## config.mk

```make
export PLATFORM = asap7
export DESIGN_NAME = calc_alu_seq
export DESIGN_NICKNAME = d
export VERILOG_FILES = /design/src/rtl/calc_alu_seq.sv
export SDC_FILE = /design/constraint.sdc
export NUM_CORES = 1
export LEC_CHECK = 0
export BUFFER_PORTS_ARGS = -buffer_cell BUFx2_ASAP7_75t_R
export CORE_AREA = 1 1 35.3 26.9
export CORNER = WC
export CTS_BUF_LIST = BUFx8_ASAP7_75t_R
export CTS_CLUSTER_DIAMETER = 40
export DETAILED_ROUTE_END_ITERATION = 8
export DIE_AREA = 0 0 36.3 27.9
export PLACE_DENSITY = 0.59
export SLEW_MARGIN = 10
export SYNTH_ARGS = -nofsm -noshare
export SYNTH_HDL_FRONTEND = slang
export SYNTH_SLANG_ARGS = --single-unit
```

## constraint.sdc

```tcl
# times in ps, capacitances in fF
create_clock -name clock -period 1690 [get_ports clock]
set_clock_uncertainty 5 [all_clocks]
set_input_delay 253.5 -clock clock [delete_from_list [all_inputs] [get_ports clock]]
set_output_delay 253.5 -clock clock [all_outputs]
set_load 3 [all_outputs]
```

## src/rtl/calc_alu_seq.sv

```systemverilog
// calc_alu_seq: multi-cycle unsigned arithmetic unit of the calculator datapath.
// Latches two packed-hex operands on a start pulse and computes add, subtract,
// multiply (shift-add) or divide (restoring), presenting a registered result
// with carry/borrow/overflow and divide-by-zero status.
module calc_alu_seq #(
  parameter int WIDTH = 40
) (
  input  logic             clock,
  input  logic             reset,
  input  logic             C,
  input  logic             start,
  input  logic [1:0]       op,
  input  logic [WIDTH-1:0] A,
  input  logic [WIDTH-1:0] B,
  output logic [WIDTH-1:0] result,
  output logic             busy,
  output logic             done,
  output logic             ovf,
  output logic             err
);

  localparam int CW = $clog2(WIDTH);
  localparam logic [CW-1:0] CNT_LOAD = CW'(WIDTH - 1);

  typedef enum logic [1:0] {
    S_IDLE = 2'b00,
    S_RUN  = 2'b01,
    S_DONE = 2'b10
  } state_t;

  typedef enum logic [1:0] {
    OP_ADD = 2'b00,
    OP_SUB = 2'b01,
    OP_MUL = 2'b10,
    OP_DIV = 2'b11
  } op_t;

  // Control state
  state_t          state_q, state_d;
  logic [CW-1:0]   cnt_q,   cnt_d;
  op_t             op_q,    op_d;
  logic            dz_q,    dz_d;     // divide-by-zero result still to be written

  // Latched operands
  logic [WIDTH-1:0] a_q, a_d;
  logic [WIDTH-1:0] b_q, b_d;

  // Iteration registers: {hi, lo} is the 2*WIDTH partial product for multiply;
  // hi is the partial remainder and lo the dividend/quotient shift register for divide.
  logic [WIDTH-1:0] hi_q, hi_d;
  logic [WIDTH-1:0] lo_q, lo_d;

  // Next values of the visible status registers
  logic [WIDTH-1:0] result_d;
  logic             ovf_d;
  logic             err_d;

  // Single-cycle add/subtract
  logic [WIDTH:0]   add_sum;
  logic [WIDTH-1:0] sub_diff;

  // One shift-add multiply step: add A into the upper half when the current
  // multiplier bit is set, then shift the whole product right by one.
  logic [WIDTH:0]   mul_sum;
  logic [WIDTH-1:0] mul_hi_n;
  logic [WIDTH-1:0] mul_lo_n;

  // One restoring-divide step: shift the next dividend bit into the remainder,
  // subtract the divisor if it fits, and shift the resulting quotient bit in.
  logic [WIDTH:0]   div_shift;
  logic             div_ge;
  logic [WIDTH-1:0] div_diff;
  logic [WIDTH-1:0] div_hi_n;
  logic [WIDTH-1:0] div_lo_n;

  assign add_sum  = {1'b0, a_q} + {1'b0, b_q};
  assign sub_diff = a_q - b_q;

  assign mul_sum  = {1'b0, hi_q} + ({1'b0, a_q} & {(WIDTH + 1){lo_q[0]}});
  assign mul_hi_n = mul_sum[WIDTH:1];
  assign mul_lo_n = {mul_sum[0], lo_q[WIDTH-1:1]};

  assign div_shift = {hi_q, lo_q[WIDTH-1]};
  assign div_ge    = (div_shift >= {1'b0, b_q});
  // The difference is only used when it fits, so it is always below B and
  // the low WIDTH bits of the subtraction are exact.
  assign div_diff  = div_shift[WIDTH-1:0] - b_q;
  assign div_hi_n  = div_ge ? div_diff : div_shift[WIDTH-1:0];
  assign div_lo_n  = {lo_q[WIDTH-2:0], div_ge};

  assign busy = (state_q == S_RUN);
  assign done = (state_q == S_DONE) && !dz_q;

  // Next-state, datapath step and status update; clear key overrides everything.
  always_comb begin
    // NOTE: every signal gets its hold value first so no path leaves it unassigned (no latch).
    state_d  = state_q;
    cnt_d    = cnt_q;
    op_d     = op_q;
    dz_d     = dz_q;
    a_d      = a_q;
    b_d      = b_q;
    hi_d     = hi_q;
    lo_d     = lo_q;
    result_d = result;
    ovf_d    = ovf;
    err_d    = err;

    case (state_q)
      S_IDLE: begin
        if (start) begin
          a_d   = A;
          b_d   = B;
          op_d  = op_t'(op);
          cnt_d = CNT_LOAD;
          hi_d  = '0;
          lo_d  = (op_t'(op) == OP_DIV) ? A : B;
          if ((op_t'(op) == OP_DIV) && (B == '0)) begin
            // Skip RUN; the zero result is written on the following edge.
            dz_d    = 1'b1;
            state_d = S_DONE;
          end else begin
            state_d = S_RUN;
          end
        end
      end

      S_RUN: begin
        case (op_q)
          OP_ADD: begin
            result_d = add_sum[WIDTH-1:0];
            ovf_d    = add_sum[WIDTH];
            err_d    = 1'b0;
            cnt_d    = '0;
            state_d  = S_DONE;
          end
          OP_SUB: begin
            result_d = sub_diff;
            ovf_d    = (a_q < b_q);
            err_d    = 1'b0;
            cnt_d    = '0;
            state_d  = S_DONE;
          end
          OP_MUL: begin
            hi_d = mul_hi_n;
            lo_d = mul_lo_n;
            if (cnt_q == '0) begin
              result_d = mul_lo_n;
              ovf_d    = |mul_hi_n;
              err_d    = 1'b0;
              state_d  = S_DONE;
            end else begin
              cnt_d = cnt_q - CW'(1);
            end
          end
          OP_DIV: begin
            hi_d = div_hi_n;
            lo_d = div_lo_n;
            if (cnt_q == '0) begin
              result_d = div_lo_n;
              ovf_d    = 1'b0;
              err_d    = 1'b0;
              state_d  = S_DONE;
            end else begin
              cnt_d = cnt_q - CW'(1);
            end
          end
        endcase
      end

      S_DONE: begin
        if (dz_q) begin
          result_d = '0;
          ovf_d    = 1'b0;
          err_d    = 1'b1;
          dz_d     = 1'b0;
        end else begin
          state_d = S_IDLE;
        end
      end

      default: state_d = S_IDLE;
    endcase

    if (C) begin
      state_d  = S_IDLE;
      cnt_d    = '0;
      dz_d     = 1'b0;
      result_d = '0;
      ovf_d    = 1'b0;
      err_d    = 1'b0;
    end
  end

  // State, operand, iteration and status registers.
  always_ff @(posedge clock or posedge reset) begin
    if (reset) begin
      state_q <= S_IDLE;
      cnt_q   <= '0;
      op_q    <= OP_ADD;
      dz_q    <= 1'b0;
      a_q     <= '0;
      b_q     <= '0;
      hi_q    <= '0;
      lo_q    <= '0;
      result  <= '0;
      ovf     <= 1'b0;
      err     <= 1'b0;
    end else begin
      // NOTE: non-blocking assignments so every register samples the pre-edge values.
      state_q <= state_d;
      cnt_q   <= cnt_d;
      op_q    <= op_d;
      dz_q    <= dz_d;
      a_q     <= a_d;
      b_q     <= b_d;
      hi_q    <= hi_d;
      lo_q    <= lo_d;
      result  <= result_d;
      ovf     <= ovf_d;
      err     <= err_d;
    end
  end

endmodule
```

# ---- Word level (Yosys, flattened, before mapping)
# Cells that the tools add are included.
dict set report totals {
  wordCells 96
  register_bits 213
}
dict set report op_classes {
  n_eq_ne 16
  muxes 40
  n_reduce_logical 21
  magnitude_cmp 2
  bitwise 1
  add_sub_neg 5
}
# operator count
set ops {}
lappend ops {{40-bit one-hot mux with 2 select lines} 5}
lappend ops {{40-bit two-way mux} 8}
lappend ops {{40-bit one-hot mux with 4 select lines} 1}
lappend ops {{40-bit subtractor} 2}
lappend ops {{40-bit by 40-bit adder with 41-bit output} 1}
lappend ops {{40-bit by 41-bit adder with 41-bit output} 1}
lappend ops {{40-bit by 41-bit bitwise AND with 41-bit output} 1}
lappend ops {{41-bit by 40-bit >= comparator with 1-bit output} 1}
lappend ops {{40-bit logical NOT} 1}
lappend ops {{40-bit less-than comparator} 1}
lappend ops {{40-bit OR reduction} 1}
lappend ops {{6-bit one-hot mux with 2 select lines} 2}
lappend ops {{6-bit two-way mux} 3}
lappend ops {{3-bit AND reduction} 5}
lappend ops {{3-bit != test (second input constant)} 4}
lappend ops {{4-bit != test (second input constant)} 3}
lappend ops {{2-bit two-way mux} 5}
lappend ops {{1-bit two-way mux} 9}
lappend ops {{3-bit nonzero test} 3}
lappend ops {{2-bit == test (second input constant)} 4}
lappend ops {{1-bit one-hot mux with 2 select lines} 4}
lappend ops {{6-bit logical NOT} 1}
lappend ops {{2-bit one-hot mux with 3 select lines} 1}
lappend ops {{6-bit by 1-bit subtractor with 6-bit output (second input constant)} 1}
lappend ops {{other kinds (13)} 17}

# ---- Logic depth before layout (Yosys ltp)
dict set report depth {
  depth_word 7
  mapped_depth 21
  depth_no_buf 15
}

# ---- Least setup slack after synthesis
# Ideal clock, no wire load.
dict set report synth_timing {
  path_kind {flip-flop to flip-flop}
  from {register lo_q[0]}
  to {register ovf}
  setup_time_ps 36.4
  path_slack_ps 609.2
  stages_incl_launch_ff 22
  t_arrival_ps 1039.5
  synth_period_minus_slack_ps 1080.8
  path_cell_list {DFFASRHQNx1 -> BUFx3 -> BUFx3 -> BUFx3 -> BUFx3 -> BUFx2 -> BUFx2 -> BUFx2 -> OR2x2 -> FAx1 -> INVx1 -> OA21x2 -> OR3x1 -> AO33x2 -> AO211x2 -> AO211x2 -> AO211x2 -> AO221x1 -> OA211x2 -> AND5x1 -> AND4x1 -> OAI21x1}
}
dict set report synth_between {
  elab_chain_cells 7
}
# element line_no
set synth_rtl {}
lappend synth_rtl {{start, declared} 51} ;# logic [WIDTH-1:0] lo_q, lo_d;
lappend synth_rtl {{start signal, assigned} 218} ;# lo_q <= lo_d;
lappend synth_rtl {{40-bit by 41-bit bitwise AND with 41-bit output} 79} ;# assign mul_sum = {1'b0, hi_q} + ({1'b0, a_q} & {(WIDTH + 1){lo_q[0]}});
lappend synth_rtl {{40-bit by 41-bit adder with 41-bit output} 79}
lappend synth_rtl {{40-bit OR reduction} 149} ;# ovf_d = |mul_hi_n;
lappend synth_rtl {{1-bit two-way mux} 147} ;# if (cnt_q == '0) begin
lappend synth_rtl {{1-bit one-hot mux with 4 select lines} 129} ;# case (op_q)
lappend synth_rtl {{1-bit one-hot mux with 2 select lines} 109} ;# case (state_q)
lappend synth_rtl {{1-bit two-way mux} 185} ;# if (C) begin
lappend synth_rtl {{end signal, assigned} 220} ;# ovf <= ovf_d;
lappend synth_rtl {{end, declared} 18} ;# output logic ovf,
# No other way between the ends. The select of a mux whose other input is x is not followed.
# A chain may end at the register's enable or synchronous reset.

# ---- Worst setup path in the final report
# Same ends and word-level chain as after synthesis.

==> impl_metrics.json <==
{
  "synth_top_area_share": 0.215,
  "rsz0062_at_grt": "no",
  "synth_area_leaders": "DFFASRHQNx1 22%, XNOR2x2 9.8%, AO21x1 5.8%",
  "wl_um": 11500,
  "fin_cells": 3474,
  "required_ps": 1801,
  "ctsRootBufferMaster": "BUFx8",
  "routedWlPerCell_um": 3.30,
  "worstSetupPathType": "reg2reg",
  "cts_tree": "done",
  "p_total_mw": 1.75,
  "cts_max_path_buffers": 3,
  "hold_buffers": 0,
  "num_antenna_cells": 0,
  "drive_above_1_share": 0.435,
  "synthTopCellsByCount": "249 x AO21x1, 248 x BUFx2, 230 x XNOR2x2",
  "synth_flop_cell": "DFFASRHQNx1",
  "yosys_register_bits": 213,
  "status": "complete, no violations",
  "core_area_sq_um": 878,
  "cts_setup_buffers": 0,
  "worstRegToRegCells": 14,
  "grt_max_degree": 90,
  "fill_cells": 4580,
  "grt_pass1_wl_um": 16500,
  "maxCapViolCount": 0,
  "fmax_mhz": 1000,
  "nets": 3307,
  "grt_use_total": 0.132,
  "slowest_stage": "BUFx6f",
  "io_pins": 130,
  "p_leak_nw": 4100,
  "cts-buffers-inserted": 28,
  "initial_core_util": 0.428,
  "h-tree-depth": 1,
  "vias_per_cell": 9.03,
  "syn_area_sq_um": 376,
  "fin_crit_sh": 0.591,
  "cts_resized": 0,
  "r2r_slack_ps": 690,
  "clock-sinks": 213,
  "arrival_ps": 1111,
  "ys_async_sr_fraction": 1.00,
  "fin_tns_setup_ps": 0,
  "yosysUniqueCellTypes": 53,
  "die_h_um": 27.9,
  "p_per_area_nw_per_um2": 4470,
  "drtIter0Drc": 987,
  "avgSynthCellArea_sq_um": 0.122,
  "synth_cells": 3082,
  "num_vias": 31360,
  "area_growth_pct": 3.94,
  "hold_class": "reg2reg",
  "max-slew-margin-rel": 0.0659,
  "crit_fanout": 89,
  "seqCellArea_sq_um": 80.7,
  "drc_errors": 0,
  "gr-total-overflow": 0,
  "path_clk_slew_ps": 25,
  "clock_latency_ps": 129,
  "endpoint_kind": "flip-flop",
  "yosys.area.top_type": "DFFASRHQNx1",
  "period_needed_ps": 1000,
  "synth_warnings": 1,
  "io_buffers": 129,
  "multi_input_area_sq_um": 265,
  "setup_viol": 0,
  "first_pass_iters": 5,
  "crit_end": "ovf",
  "start_kind": "flip-flop",
  "die_x_um": 36.3,
  "hpwl_um": 8830,
  "row_count": 95,
  "yosysSeqAreaShare": 0.215,
  "slew_viol_final": 0,
  "cpPeakStageDelay_ps": 128,
  "startpoint": "lo_q[0]",
  "worst_pin_slew_ps": 299,
  "hp-start": "result[34]",
  "timing.rr.end": "ovf",
  "grt_pass1_vias": 26656,
  "hold_viol": 0,
  "yosysMostFrequentCell": "AO21x1",
  "dp_cells": 3424,
  "path_cells": "BUFx5 > BUFx6f > AOI21x1 > OR3x1 > AO33x2 > OR4x1 > OA221x2 > OA21x2 > OA21x2 > XOR2x2 > AND4x1 > AND5x1 > AND4x1 > OAI21x1",
  "gp_congestion": 0.646,
  "ant_nets": 0,
  "r2r_start": "lo_q[0]",
  "ir_drop_v": 0.00126,
  "die_area_sq_um": 1010
}
## power by group
group	total [mW]	switching, mW	internal, mW
registers	0.321	0.128	0.192
clock network	0.102	0.0481	0.0534
logic	1.32	0.643	0.678
total	1.75	0.819	0.923
## area by class of cell
cell class | instances | area share
Clock buffer | 33 | 0.0148
Clock inverter | 17 | 0.00243
Inverter | 201 | 0.0229
Multi-Input combinational cell | 2393 | 0.679
Sequential cell | 213 | 0.207
Tap cell | 238 | 0.0178
Tie cell | 213 | 0.0239
Timing Repair Buffer | 166 | 0.0324
## how the worst min path moves through the flow
stage | slack, ps | to | depth (start not counted)
final | 78 | result[34] | 1
after detailed placement | 79 | result[34] | 1
after global placement | 79 | result[34] | 1
after CTS | 79 | result[34] | 1
after global routing | 81 | result[34] | 1
after floorplan | 74 | result[6] | 1
## kinds of logic (layout without fill, tap and decap cells)
kind of cell	count (synthesis)	after routing	synth area share
AO/OA/AOI/OAI	935	935	0.284
other	1	213	0.000116
buffers and inverters	475	417	0.0791
flip-flops	213	213	0.215
XOR/XNOR	285	285	0.122
AND/OR/NAND/NOR	1050	1050	0.256
adder cells (fa/ha/maj)	123	123	0.0439
## cell usage in the layout (no fill, tap or decap), drive strengths merged, types with 15 or more instances in the layout
cell / Yosys / routed
BUF: 274 / 199
NOR3: 15 / 15
OR3: 92 / 92
NOR2: 105 / 105
DFFASRHQN: 213 / 213
AND4: 36 / 36
OR2: 193 / 193
OR5: 33 / 33
AO21: 250 / 250
AO221: 57 / 57
AND3: 124 / 124
OAI21: 50 / 50
AND2: 200 / 200
AOI211: 16 / 16
TIEHI: 1 / 213
OA21: 209 / 209
AO32: 48 / 48
AOI21: 77 / 77
XNOR2: 238 / 238
NAND2: 183 / 183
XOR2: 47 / 47
OR4: 52 / 52
MAJ: 118 / 118
INV: 201 / 218
OA211: 130 / 130
AO22: 16 / 16
## metal layers
layer,wire length (um),vias up,global-route usage
M6,0,0,0
M3,5440,2497,0.264
M4,1570,179,0.0404
M2,4310,17759,0.326
M7,0,-,0
M5,163,2,0.00950
M1,-,10923,-
## metrics by stage
step / hold slack (ps) / setup slack, ps / cell area, sq um / util
finish: 78.1 / 690 / 390 / 0.445
detailed placement: 78.6 / 739 / 384 / 0.437
floorplan: 74.0 / 401 / 385 / -
global placement: 78.8 / 754 / 384 / 0.437
global route: 80.8 / 676 / 390 / 0.445
CTS: 78.6 / 733 / 390 / 0.445
## flip-flops by register name, indices dropped and copies added, names as in the netlist
register  flops
result       40
ovf           1
state_q       2
dz_q          1
b_q          40
err           1
lo_q         40
cnt_q         6
hi_q         40
op_q          2
a_q          40
## worst max-delay path, delay by kind of cell, from the launching register on
family	cells	cell delay [ps]
simple gates	5	281
compound gates	6	259
buf+inv	2	212
flops	1	84
xor+xnor	1	52
Power figures use the tool's default switching activity.
